$ cat src/rtl/pep_ks_cmd_sched.sv
// KS command scheduler: buffers sequencer commands and issues one per key-switch
// enquiry while a KSK pass slot is free; supports an orderly flush on reset_cache.
module pep_ks_cmd_sched #(
    parameter int CMD_W        = 16,
    parameter int FIFO_DEPTH   = 4,
    parameter int MAX_INFLIGHT = 2,
    parameter int ENQ_MAX      = 7
) (
    input  logic             clk,
    input  logic             s_rst,
    input  logic [CMD_W-1:0] seq_cmd,
    input  logic             seq_cmd_vld,
    output logic             seq_cmd_rdy,
    input  logic             ks_seq_cmd_enquiry,
    output logic [CMD_W-1:0] seq_ks_cmd,
    output logic             seq_ks_cmd_avail,
    input  logic             inc_ksk_rd_ptr,
    input  logic             reset_cache,
    output logic             flush_done,
    output logic [3:0]       inflight_cnt,
    output logic [2:0]       sched_error
);

    localparam int AW = (FIFO_DEPTH > 1) ? $clog2(FIFO_DEPTH) : 1;
    localparam int CW = AW + 1;
    localparam int EW = $clog2(ENQ_MAX + 1);

    localparam logic [CW-1:0] DEPTH_V   = CW'(FIFO_DEPTH);
    localparam logic [3:0]    MAX_IF_V  = 4'(MAX_INFLIGHT);
    localparam logic [EW-1:0] ENQ_MAX_V = EW'(ENQ_MAX);

    typedef enum logic [1:0] {
        ST_IDLE  = 2'd0,
        ST_WAIT  = 2'd1,
        ST_ISSUE = 2'd2,
        ST_FLUSH = 2'd3
    } state_t;

    state_t state, state_nxt;

    logic [CMD_W-1:0] mem [FIFO_DEPTH];
    logic [AW-1:0]    wr_ptr, rd_ptr;
    logic [CW-1:0]    fifo_cnt;
    logic [EW-1:0]    enq_cnt;
    logic [3:0]       inflight;
    logic             flush_pend;
    logic [CMD_W-1:0] cmd_q;
    logic [2:0]       err_q;

    logic fifo_empty, fifo_full, fifo_wr;
    logic has_credit, has_work, can_issue, issue, flush_exit;

    assign fifo_empty = (fifo_cnt == '0);
    assign fifo_full  = (fifo_cnt == DEPTH_V);
    assign has_credit = (inflight < MAX_IF_V);
    assign has_work   = (enq_cnt != '0) && !fifo_empty;
    assign can_issue  = has_work && has_credit && (state == ST_IDLE);
    assign issue      = (state == ST_ISSUE);
    assign flush_exit = (state == ST_FLUSH) && (inflight == 4'd0);
    assign fifo_wr    = seq_cmd_vld && seq_cmd_rdy;

    // NOTE: sequential state uses non-blocking (<=) so every register samples pre-edge values.
    always_ff @(posedge clk) begin
        if (s_rst) state <= ST_IDLE;
        else       state <= state_nxt;
    end

    // NOTE: the default assignment first keeps this combinational block latch-free.
    always_comb begin
        state_nxt = state;
        case (state)
            ST_IDLE: begin
                if (reset_cache || flush_pend) state_nxt = ST_FLUSH;
                else if (can_issue)            state_nxt = ST_ISSUE;
                else if (has_work)             state_nxt = ST_WAIT;
            end
            ST_WAIT: begin
                if (reset_cache)     state_nxt = ST_FLUSH;
                else if (has_credit) state_nxt = ST_IDLE;
            end
            ST_ISSUE: state_nxt = ST_IDLE;
            ST_FLUSH: if (inflight == 4'd0) state_nxt = ST_IDLE;
            default:  state_nxt = ST_IDLE;
        endcase
    end

    // A full FIFO still accepts a write in the cycle its head is popped.
    always_comb begin
        seq_cmd_rdy      = !s_rst && (!fifo_full || issue) && (state != ST_FLUSH);
        seq_ks_cmd_avail = issue;
        flush_done       = flush_exit;
    end

    assign seq_ks_cmd   = cmd_q;
    assign inflight_cnt = inflight;
    assign sched_error  = err_q;

    // NOTE: the storage array is not reset; occupancy and pointers alone define validity.
    always_ff @(posedge clk) begin
        if (fifo_wr) mem[wr_ptr] <= seq_cmd;
    end

    always_ff @(posedge clk) begin
        if (s_rst) begin
            wr_ptr     <= '0;
            rd_ptr     <= '0;
            fifo_cnt   <= '0;
            enq_cnt    <= '0;
            inflight   <= '0;
            flush_pend <= 1'b0;
            cmd_q      <= '0;
            err_q      <= '0;
        end else begin
            if (issue && reset_cache)        flush_pend <= 1'b1;
            else if (state_nxt == ST_FLUSH)  flush_pend <= 1'b0;

            // Latch the head on the decision edge so the output is held after issue.
            if (state_nxt == ST_ISSUE) cmd_q <= mem[rd_ptr];

            if (flush_exit) begin
                wr_ptr   <= '0;
                rd_ptr   <= '0;
                fifo_cnt <= '0;
            end else begin
                if (fifo_wr) wr_ptr <= wr_ptr + 1'b1;
                if (issue)   rd_ptr <= rd_ptr + 1'b1;
                case ({fifo_wr, issue})
                    2'b10:   fifo_cnt <= fifo_cnt + 1'b1;
                    2'b01:   fifo_cnt <= fifo_cnt - 1'b1;
                    default: fifo_cnt <= fifo_cnt;
                endcase
            end

            // An enquiry at saturation is dropped even if an issue coincides.
            if (flush_exit) begin
                enq_cnt <= '0;
            end else begin
                case ({ks_seq_cmd_enquiry, issue})
                    2'b10:   if (enq_cnt != ENQ_MAX_V) enq_cnt <= enq_cnt + 1'b1;
                    2'b01:   enq_cnt <= enq_cnt - 1'b1;
                    2'b11:   if (enq_cnt == ENQ_MAX_V) enq_cnt <= enq_cnt - 1'b1;
                    default: enq_cnt <= enq_cnt;
                endcase
            end

            case ({issue, inc_ksk_rd_ptr})
                2'b10:   inflight <= inflight + 1'b1;
                2'b01:   if (inflight != 4'd0) inflight <= inflight - 1'b1;
                default: inflight <= inflight;
            endcase

            if (inc_ksk_rd_ptr && !issue && (inflight == 4'd0)) err_q[0] <= 1'b1;
            if (ks_seq_cmd_enquiry && (enq_cnt == ENQ_MAX_V))    err_q[1] <= 1'b1;
            if (seq_cmd_vld && (state == ST_FLUSH))              err_q[2] <= 1'b1;
        end
    end

endmodule
$ cat config.mk
export PLATFORM = ihp-sg13g2
export DESIGN_NAME = pep_ks_cmd_sched
export DESIGN_NICKNAME = d
export VERILOG_FILES = /design/src/rtl/pep_ks_cmd_sched.sv
export SDC_FILE = /design/constraint.sdc
export NUM_CORES = 1
export LEC_CHECK = 0
export BUFFER_PORTS_ARGS = -buffer_cell sg13g2_buf_2
export CORE_MARGIN = 25
export CORE_UTILIZATION = 40
export CTS_CLUSTER_DIAMETER = 40
export DETAILED_ROUTE_END_ITERATION = 12
export PLACE_DENSITY = 0.69
export SETUP_SLACK_MARGIN = 0.5
export SLEW_MARGIN = 20
export SYNTH_ARGS = -nofsm -noshare
export SYNTH_HDL_FRONTEND = slang
export SYNTH_SLANG_ARGS = --single-unit
$ cat constraint.sdc
create_clock -name clk -period 2.44 [get_ports clk]
set_clock_uncertainty 0.05 [all_clocks]
set_input_delay 0.488 -clock clk [delete_from_list [all_inputs] [get_ports clk]]
set_output_delay 0.488 -clock clk [all_outputs]
set_load 0.02 [all_outputs]
Word level (Yosys, flattened, before mapping)
Memory sizes are Yosys's and may differ from the RTL's. A register that Yosys moved wholly into a read port is not among the register bits.
Cells that the tools add are included.

word-level totals
  register bits after elaboration = 20
  latch bits = 0
  memory bits (writable) = 64
  memory bits (read-only) = 0
  bits of input ports = 22
  output and inout bits = 26
  logic and storage cells = 86
  memories kept = 1

memory list
  name  depth  width  read ports  clocked after Yosys merged registers in  wr ports  RTL line  RTL
  mem   4      16     1           1                                        1         41        logic [CMD_W-1:0] mem [FIFO_DEPTH];

operators by class
  $add $sub $neg = 8
  multipliers = 0
  divide/modulo/power cells = 0
  order comparisons = 1
  equality and inequality tests = 19
  shift-type cells = 0
  muxes and demuxes = 17
  bitwise gates (word level) = 0
  reductions and logical operators = 30

operator list
  kind                                                 count
  equality test 2 bit, second input constant           8
  logical AND 1 bit                                    12
  2-to-1 mux 2 bit                                     6
  one-hot mux 3 bit (3 select lines)                   1
  equality test 2 x 1 -> 1 bit, second input constant  4
  != test 2 bit, second input constant                 4
  one-hot mux 2 bit (4 select lines)                   1
  one-hot mux 4 bit (2 select lines)                   1
  adder 3 x 1 -> 3 bit, second input constant          2
  equality test 3 bit, second input constant           2
  2-to-1 mux 3 bit                                     2
  one-hot mux 3 bit (2 select lines)                   1
  nonzero test 2 bit                                   3
  nonzero test 3 bit                                   2
  subtractor 3 x 1 -> 3 bit, second input constant     2
  adder 2 x 1 -> 2 bit, second input constant          2
  adder 4 x 1 -> 4 bit, second input constant          1
  zero test 1 bit                                      4
  zero test 4 bit                                      1
  < comparator 4 x 2 -> 1 bit, second input constant   1
  2-to-1 mux 1 bit                                     4
  2-to-1 mux 4 bit                                     1
  nonzero test 4 bit                                   1
  subtractor 4 x 1 -> 4 bit, second input constant     1
  7 further kinds                                      8

Longest topological paths before layout
Gate-level depths: netlist of the first run.

  depth in word-level cells = 11
  depth in mapped cells = 7
  mapped depth without buffers = 5

Least setup slack after synthesis of the first run
OpenSTA, ideal clock, no wires.

  kind = input -> register
  from = input s_rst
  to = memory mem[1][10]
  library setup time = 0.118 ns
  arrival time = 1.200 ns
  required time = 2.272 ns
  slack = 1.073 ns
  stages = 7
  path buffers = 3
  path through = nand2b_1 a221oi_1 buf_4 nand3_1 buf_4 buf_16 mux2_1

between the ends
  word-level cells in the longest chain between the ends = 6

ends and longest elaborated chain
  what                                    RTL line  RTL
  from (decl)                             10        input logic s_rst,
  zero test 1 bit                         89        seq_cmd_rdy = !s_rst && (!fifo_full || issue) && (state != ST_FLUSH);
  logical AND 1 bit (2 in series)         89
  logical AND 1 bit                       60        assign fifo_wr = seq_cmd_vld && seq_cmd_rdy;
  2-to-1 mux 1 bit                        100       if (fifo_wr) mem[wr_ptr] <= seq_cmd;
  2-to-1 mux 1 bit (not written as such)  100
  to (decl)                               41

Every way passes these cells.

Worst setup path after layout of the first run
  from = register state[1]
  to = output seq_ks_cmd_avail

between the ends
  word-level cells in the longest chain between the ends = 1

ends and longest elaborated chain
  what                    RTL line  RTL
  from (decl)             39        state_t state, state_nxt;
  from (signal assigned)  65        else state <= state_nxt;
  equality test 2 bit     58        assign issue = (state == ST_ISSUE);
  to (decl)               16        output logic seq_ks_cmd_avail,

Every way passes these cells.

==> metrics.yaml, run 1 <==
whs_path_depth: 2
rows: 38
ir_worst_vdd_mv: 3.99
netlist.area_leader.share: 0.561
cts_tree: "built"
dr.pass1.iters: 4
wl_um: 13900
vias: 3041
max-clock-path-buffers: 2
yosysSeqAreaShare: 0.561
worst_hold_slack_ns: 0.237
dieArea_um2: 39100
ioPinCount: 48
drcViolationCount: 0
worstSetupEndpointType: "output port"
hold_class: "reg2reg"
cts-root-buf: "buf_8"
tightest_slew_ns: 0.423
hold_viol: 0
post-cts-setup-buffer-count: 0
overflow: 0
rsz0062_at_grt: "false"
cp-start-kind: "flip-flop"
portBuffers: 47
synthDistinctLibCells: 32
dp_slack_ns: 0.585
slew_headroom: 0.831
ys_seq_elements: 100
hold_buffers: 0
setup-tns-final_ns: 0
ant_nets: 0
min_to: "sched_error[1]"
synth-simple-area-share: 0.109
first_iter_violations: 179
ys_top_cells_by_count: "dfrbpq_1 (100), mux2_1 (69), nand2_1 (37)"
antenna_found_initial: 0
grt_max_degree: 17
cts_resized: 0
status: "finished with violations"
min_from: "sched_error[1]"
avgSynthCellArea_um2: 23.1
htreeDepth: 4
coreArea_um2: 21100
maxClockFrequency_ghz: 0.590
hpwl_um: 10800
fin_ws_ns: 0.744
slew_violations: 0
violations: "fanout limit"
synthMuxAreaShare: 0.213
synth_comb_area_leader: "multiplexers"
initial_core_util: 0.414
cts_sinks: 100
cp.arrival_ns: 1.16
vias_per_cell: 5.53
antenna_cells: 0
yosys_warnings: 1
clock_latency_ns: 0.30
fp.dieH_um: 198
min_period_ns: 1.70
synth_area_um2: 8730
r2r_slack_ns: 0.81
crit_type: "reg2out"
tap_cells: 0
cts.clk_slew.worst_paths_ns: 0.03
synth_xor_area_frac: 0.0116
crit_required_ns: 1.90
fillers: 1177
track_usage: 0.0500
pwr_density_cell_nw_per_um2: 496
critPathMaxFanout: 7
worst-r2r-cell-count: 5
setup_violations: 0
reg2reg_from: "fifo_cnt[1]"
fin_crit_sh: 0.695
wl_per_cell_um: 25.3
synthMostInstantiatedCell: "dfrbpq_1"
syn_to_final_growth_pct: 19.2
rr_endpoint: "mem[0][13]"
cts_buffers: 17
synth_ff_type: "dfrbpq_1"
grt_pass1_wl_um: 22100
grt_pass1_vias: 3312
gp_congestion: 0.493
netlist_instances: 377
synth_area_leader_cell: "dfrbpq_1"
synth_compound_area_frac: 0.0424
maxCapViolCount: 0
drive_gt1_frac: 0.124
synthTopCellsByArea: "dfrbpq_1 (56%), mux2_1 (14%), mux4_1 (7.0%)"
drv_fanout: 1
die_x_um: 198
final_nets: 562
leakage_nw: 731
==> critical path, cell delays in order, from the launching register on <==
cell and delay (ns):
dfrbpq_1 0.23, nand2b_1 0.11, inv_1 0.13, buf_1 0.22
buf_2 0.16
==> area by class of cell <==
type                       instances  area (um^2)  share of cell area
clock inverter                    12         65.3             0.00628
sequential                       100         4900               0.471
inverter                           8         43.5             0.00419
clock buffer                      17          749              0.0720
tie                              100          726              0.0698
multi-input combinational        238         3280               0.315
timing repair buffer              75          639              0.0614
==> stage by stage <==
| step | total power, mW | cells | util | area (um^2) |
|---|---|---|---|---|
| 3_5_place_dp | 3.71 | 521 | 0.455 | 9590 |
| 2_1_floorplan | 3.54 | 476 | - | 9450 |
| 6_report | 5.16 | 550 | 0.493 | 10400 |
| 5_1_grt | 5.36 | 550 | 0.493 | 10400 |
| 3_3_place_gp | 3.67 | 521 | 0.455 | 9590 |
| 4_1_cts | 5.20 | 550 | 0.493 | 10400 |
==> cells in the final DEF, fill, tap and decap left out, drive strengths merged, types with 9 or more instances in the layout <==
| cell type | instances |
|---|---|
| inv | 20 |
| tiehi | 100 |
| mux2 | 69 |
| a21oi | 28 |
| mux4 | 16 |
| buf | 92 |
| nand2 | 37 |
| dfrbpq | 100 |
| nor2 | 20 |
| nor3 | 9 |
==> power breakdown <==
| part | internal, mW | total, mW | switching (mW) |
|---|---|---|---|
| Combinational | 0.445 | 0.746 | 0.300 |
| Sequential | 2.77 | 2.93 | 0.168 |
| Clock | 0.996 | 1.48 | 0.485 |
==> how the worst max path moves through the flow <==
stage                  endpoint  slack (ns)  cells past startpoint      from
6_report       seq_ks_cmd_avail        0.74                      4  state[1]
5_1_grt        seq_ks_cmd_avail        0.62                      4  state[1]
4_1_cts        seq_ks_cmd_avail        0.72                      4  state[1]
3_5_place_dp         mem[0][13]        0.58                      6     s_rst
3_3_place_gp         mem[0][13]        0.61                      6     s_rst
2_1_floorplan        mem[1][10]        1.07                      7     s_rst
==> flip-flops by register name (all words and copies together) (netlist names) <==
name,cells
rd_ptr,2
mem,64
sched_error,3
inflight_cnt,4
wr_ptr,2
flush_pend,1
fifo_cnt,3
enq_cnt,3
state,2
seq_ks_cmd,16
==> cells by family after synthesis <==
family	Yosys count
AND/OR/NAND/NOR	108
AO/OA/AOI/OAI	38
flip-flops	100
multiplexers	85
XOR/XNOR	7
buffers and inverters	38
other	1
==> routing by layer <==
metal	track usage	wire, um
Metal2	0.130	7930
Metal3	0.0764	5880
Metal4	0	99
Metal5	0	0
Power figures use the tool's default switching activity.
==> run 2: changes to the inputs <==
==> constraint.sdc (replaced) <==
create_clock -name clk -period 1.8 [get_ports clk]
set_clock_uncertainty 0.05 [all_clocks]
set_input_delay 0.36 -clock clk [delete_from_list [all_inputs] [get_ports clk]]
set_output_delay 0.36 -clock clk [all_outputs]
set_load 0.02 [all_outputs]
==> run 2 against run 1 <==
Sequential power up 35%. Sequential share of layout area decreased by 1.1 points. Sequential cell count did not move. Critical path depth is the same. Largest cell class unchanged. Highest routed layer unchanged. The flow still finishes with violations (fanout limit). Design area grew 2.7%. Total power increased by 37%. Critical endpoint is now seq_cmd_rdy.
==> metrics.yaml, run 2 (synthesis gave the netlist of run 1 again) <==
crit_type: "reg2out"
final_common_cell: "tiehi"
grt_pass1_vias: 3313  # +0.030%
die_x_um: 198  # unchanged
vias: 3060  # +0.62%
pwr_density_cell_nw_per_um2: 663  # +34%
hold_buffers: 0  # unchanged
cts.clk_slew.worst_paths_ns: 0.03  # about the same
hpwl_um: 10400  # -4.4%
dr.pass1.iters: 4  # unchanged
cts-root-buf: "buf_8"
ant_nets: 0  # unchanged
slew_headroom: 0.889  # +0.0575
final_nets: 575  # +2.3%
ioPinCount: 48  # unchanged
tightest_slew_ns: 0.279  # -0.144 ns
status: "finished with violations"
cp-start-kind: "flip-flop"
wl_um: 14000  # +0.62%
worstSetupEndpointType: "output port"
gp_congestion: 0.492  # -0.20%
cts_tree: "built"
drv_fanout: 1  # unchanged
drcViolationCount: 0  # unchanged
regMostFlops: "mem"
clock_latency_ns: 0.30  # about the same
max-clock-path-buffers: 2  # unchanged
dp.cells: 522  # +0.19%
crit_required_ns: 1.39  # -0.51 ns
track_usage: 0.0497  # -0.000299
violations: "fanout limit"
largest_reg_flops: 64  # unchanged
initial_core_util: 0.414  # unchanged
ir_worst_vdd_mv: 9.82  # +150%
antenna_cells: 0  # unchanged
fin_cells: 563  # +2.4%
maxCapViolCount: 0  # unchanged
hold_class: "in2reg"
cts_sinks: 100  # unchanged
coreArea_um2: 21100  # unchanged
leakage_nw: 729  # -0.21%
maxClockFrequency_ghz: 0.746
portBuffers: 47  # unchanged
wl_per_cell_um: 24.9  # -1.7%
rows: 38  # unchanged
min_period_ns: 1.34
syn_to_final_growth_pct: 22.4
critPathMaxFanout: 3  # -4
fin_crit_sh: 0.745
vias_per_cell: 5.44  # -1.7%
final_cell_mix: "tiehi (100), dfrbpq_1 (93), mux2_1 (69)"
antenna_found_initial: 0  # unchanged
first_iter_violations: 165  # -7.8%
cp.arrival_ns: 0.93  # -0.23 ns
htreeDepth: 4  # unchanged
grt_pass1_wl_um: 21800  # -1.1%
hold_viol: 0  # unchanged
dieArea_um2: 39100  # unchanged
slew_violations: 0  # unchanged
rsz0062_at_grt: "true"
drive_gt1_frac: 0.171  # +0.0469
cts_buffers: 17  # unchanged
overflow: 0  # unchanged
grt_max_degree: 17  # unchanged
tap_cells: 0  # unchanged
setup_violations: 0  # unchanged
setup-tns-final_ns: 0  # unchanged
fp.dieH_um: 198  # unchanged
==> run 2: worst max-delay path, cell delays in order (launching register included) <==
cell and delay (ns):
dfrbpq_2 0.20, buf_8 0.08, buf_8 0.07, a221oi_1 0.15, buf_2 0.14
==> run 2: worst paths after layout <==
| kind | from | endpoint | slack, ns | cells after the start |
|---|---|---|---|---|
| setup / recovery | state[1] | seq_cmd_rdy | 0.46 | 4 |
| hold / removal | s_rst | sched_error[1] | 0.16 | 2 |
| setup reg to reg | state[1] | mem[1][5] | 0.53 | 8 |
| hold reg to reg | sched_error[0] | sched_error[0] | 0.24 | 2 |
==> run 2: cell type report <==
| type | count | area [um^2] |
|---|---|---|
| fill | 1122 | 10400 |
| sequential | 100 | 4910 |
| multi-input combinational | 238 | 3290 |
| timing repair buffer | 88 | 889 |
| clock buffer | 17 | 749 |
| tie | 100 | 726 |
| clock inverter | 12 | 65.3 |
| inverter | 8 | 45.4 |
==> run 2: per-stage QoR <==
stage	hold slack, ns	cell area, um^2	total power, mW	setup WS [ns]	utilization
after floorplan	0.247	9450	4.79	0.561	-
after global placement	0.220	9590	4.97	0.251	0.455
after detailed placement	0.233	9590	5.01	0.187	0.455
after CTS	0.154	10600	7.11	0.453	0.502
after global routing	0.135	10700	7.34	0.382	0.506
final	0.164	10700	7.08	0.460	0.506
==> run 2: per-layer routing <==
metal	vias up	wire length (um)	track usage
Metal1	1682	-	-
Metal2	1335	7920	0.130
Metal3	43	5900	0.0747
Metal4	0	174	0
Metal5	-	0	0
==> run 2: timing repair <==
action                                  4_1_cts  5_1_grt
pin swaps                                     5        4
resized for setup                            26       16
setup buffers                                11        1
endpoints found under the setup margin       88       86
==> run 2: power by group <==
| part | internal [mW] | switching (mW) |
|---|---|---|
| Combinational | 0.661 | 0.425 |
| Clock | 1.35 | 0.668 |
| Sequential | 3.76 | 0.215 |
| Total | 5.77 | 1.31 |
==> run 3: changes to the inputs <==
--- a/config.mk
+++ b/config.mk
@@ -5,12 +5,13 @@
 export SDC_FILE = /design/constraint.sdc
 export NUM_CORES = 1
 export LEC_CHECK = 0
+export ABC_AREA = 1
 export BUFFER_PORTS_ARGS = -buffer_cell sg13g2_buf_2
 export CORE_MARGIN = 25
 export CORE_UTILIZATION = 40
 export CTS_CLUSTER_DIAMETER = 40
 export DETAILED_ROUTE_END_ITERATION = 12
-export PLACE_DENSITY = 0.69
+export PLACE_DENSITY = 0.71
 export SETUP_SLACK_MARGIN = 0.5
 export SLEW_MARGIN = 20
 export SYNTH_ARGS = -nofsm -noshare
==> constraint.sdc (replaced) <==
create_clock -name clk -period 1.1 [get_ports clk]
set_clock_uncertainty 0.05 [all_clocks]
set_input_delay 0.22 -clock clk [delete_from_list [all_inputs] [get_ports clk]]
set_output_delay 0.22 -clock clk [all_outputs]
set_load 0.02 [all_outputs]
==> run 3 against run 2 <==
The run ends with fanout limit, setup timing unresolved. Worst setup slack got worse by 0.63 ns. Synthesized cell count increased by 41%. Critical endpoint is now seq_ks_cmd[1]. Sequential cell count unchanged. Count of clock-buffer cells in the layout increased by 3. Highest routed layer unchanged. Global-route usage increased by 1.3 points. Hold slack got worse by 0.13 ns. Combinational power increased to 3.4 times the previous value. Critical path type is now reg2reg. Via count increased by 42%.
==> metrics.yaml, run 3 <==
status: "finished with violations"
violations: "fanout limit, setup timing"
syn_to_final_growth_pct: 53.0
fillers: 1030  # -8.2%
tightest_slew_ns: 0.243  # -0.0357 ns
cts.clk_slew.worst_paths_ns: 0.03  # about the same
coreArea_um2: 22000  # +4.3%
antenna_found_initial: 0  # unchanged
ys_top_cells_by_count: "dfrbpq_1 (100), o21ai_1 (88), nand2_1 (74)"
hpwl_um: 13000  # +25%
track_usage: 0.0624  # +0.0127
vias: 4353  # +42%
ioPinCount: 48  # unchanged
regMostFlops: "mem"
gp_congestion: 0.502  # +2.2%
cts_tree: "built"
fp.dieH_um: 200  # +1.1%
netlist_instances: 532  # +41%
final_nets: 849  # +48%
drive_gt1_frac: 0.380  # +0.209
yosysSeqAreaShare: 0.545  # -0.0166
rows: 39  # +2.6%
maxClockFrequency_ghz: 0.789
avgSynthCellArea_um2: 16.9  # -27%
synth_area_leader_cell: "dfrbpq_1"
crit_required_ns: 1.23  # -0.16 ns
antenna_cells: 0  # unchanged
max-clock-path-buffers: 2  # unchanged
fin_util: 0.625  # +0.119
drcViolationCount: 0  # unchanged
yosys_warnings: 1  # unchanged
setup-tns-final_ns: -10.13  # -10.13 ns
synthDistinctLibCells: 27  # -16%
fin_ws_ns: -0.167  # -0.627 ns
maxCapViolCount: 0  # unchanged
overflow: 0  # unchanged
critPathMaxFanout: 5  # +2
dr.pass1.iters: 4  # unchanged
synthTopCellsByArea: "dfrbpq_1 (54%), o21ai_1 (8.9%), nand2_1 (6.0%)"
tap_cells: 0  # unchanged
hold_class: "in2reg"
first_iter_violations: 187  # +13%
total_power_mw: 13.7  # +93%
ant_nets: 0  # unchanged
min_period_ns: 1.27
vias_per_cell: 5.18  # -4.7%
pwr_density_cell_nw_per_um2: 993  # +50%
cts_buffers: 17  # unchanged
cts_sinks: 100  # unchanged
leakage_nw: 659  # -9.7%
grt_pass1_vias: 4453  # +34%
cp.arrival_ns: 1.40  # +0.47 ns
drv_fanout: 1  # unchanged
synth_area_um2: 8990  # +3.1%
synthMostInstantiatedCell: "dfrbpq_1"
ys_seq_elements: 100  # unchanged
portBuffers: 47  # unchanged
die_x_um: 200  # +1.1%
netlist.area_leader.share: 0.545  # -0.0166
rsz0062_at_grt: "true"
initial_core_util: 0.409  # -0.00497
ir_worst_vdd_mv: 21.7  # +120%
worstSetupEndpointType: "flip-flop"
final_cell_mix: "tiehi (100), o21ai_1 (88), buf_1 (88)"
slew_headroom: 0.903  # +0.0142
fin_crit_sh: 1.15
cts-root-buf: "buf_8"
final_common_cell: "tiehi"
htreeDepth: 4  # unchanged
wl_per_cell_um: 22.7  # -8.5%
largest_reg_flops: 64  # unchanged
clock_latency_ns: 0.30  # about the same
setup_violations: 99  # +99
dieArea_um2: 40000  # +2.3%
grt_max_degree: 17  # unchanged
cp-start-kind: "flip-flop"
grt_pass1_wl_um: 28400  # +30%
wl_um: 19100  # +36%
hold_buffers: 0  # unchanged
crit_type: "reg2reg"
hold_viol: 0  # unchanged
synth_ff_type: "dfrbpq_1"
slew_violations: 0  # unchanged
-- run 3: cell count changes after synthesis, sizes merged, moves of 7 or more --
cell   previous run  this run
and2              8         1
nand2            37        97
mux2             69        17
inv               8        57
nor2             20        50
a21oi            28        63
o21ai             3        88
mux4             16         0
-- run 3: per-stage QoR --
stage                     setup slack, ns  hold WS (ns)  std cells  cell area, um^2
after floorplan                   -0.0283         0.217        631             9790
after global placement             -0.122         0.223        749            10800
after detailed placement           -0.154         0.230        749            10800
after CTS                          -0.113        0.0123        825            13200
after global routing               -0.258        0.0143        840            13800
final                              -0.167        0.0349        840            13800
-- run 3: kinds of logic after synthesis --
kind of cell | count (synthesis) | synth area share
AND/OR/NAND/NOR | 169 | 0.163
other | 1 | 0.000807
AO/OA/AOI/OAI | 154 | 0.165
multiplexers | 17 | 0.0343
buffers and inverters | 84 | 0.0807
XOR/XNOR | 7 | 0.0113
flip-flops | 100 | 0.545
-- run 3: repair_timing --
action                     CTS  global route
gates resized for setup    144            76
setup endpoints to repair  126           126
pin swaps                   28            22
setup buffers               44            15
-- run 3: path summary, 6_finish.rpt --
kind                                       from       endpoint  slack (ns)  cells past startpoint
worst min-delay path                 seq_cmd[3]      mem[3][3]        0.03                      3
worst max-delay path            inflight_cnt[3]  seq_ks_cmd[1]       -0.17                     10
worst max register to register  inflight_cnt[3]  seq_ks_cmd[1]       -0.17                     10
worst min register to register        mem[0][7]      mem[0][7]        0.23                      2
-- run 3: power by group --
part	switching, mW	total (mW)	internal, mW
clock	1.14	3.38	2.24
sequential	0.408	6.61	6.20
combinational	1.67	3.69	2.01
-- run 3: cell type report --
cell class	instances	area [um^2]	area share
clock inverter	12	65.3	0.00475
inverter	57	352	0.0256
timing repair buffer	204	3230	0.235
multi-input combinational	347	3670	0.267
tie	100	726	0.0527
sequential	100	4950	0.359
clock buffer	20	771	0.0560
-- run 3: worst max-delay path: stages, from the launching register on --
cell,delay (ns)
dfrbpq_2,0.20
nor3_2,0.12
nand2_2,0.07
buf_2,0.08
a22oi_1,0.12
nand2_2,0.13
buf_8,0.12
buf_8,0.08
nor2_2,0.07
a21oi_2,0.05
nor2_2,0.06
-- run 3: routing by layer --
metal,GRT usage,routed length (um),vias to the layer above
Metal4,0.000560,579,0
Metal3,0.0910,7220,93
Metal5,0,0,-
Metal2,0.166,11300,1922
Metal1,-,-,2338
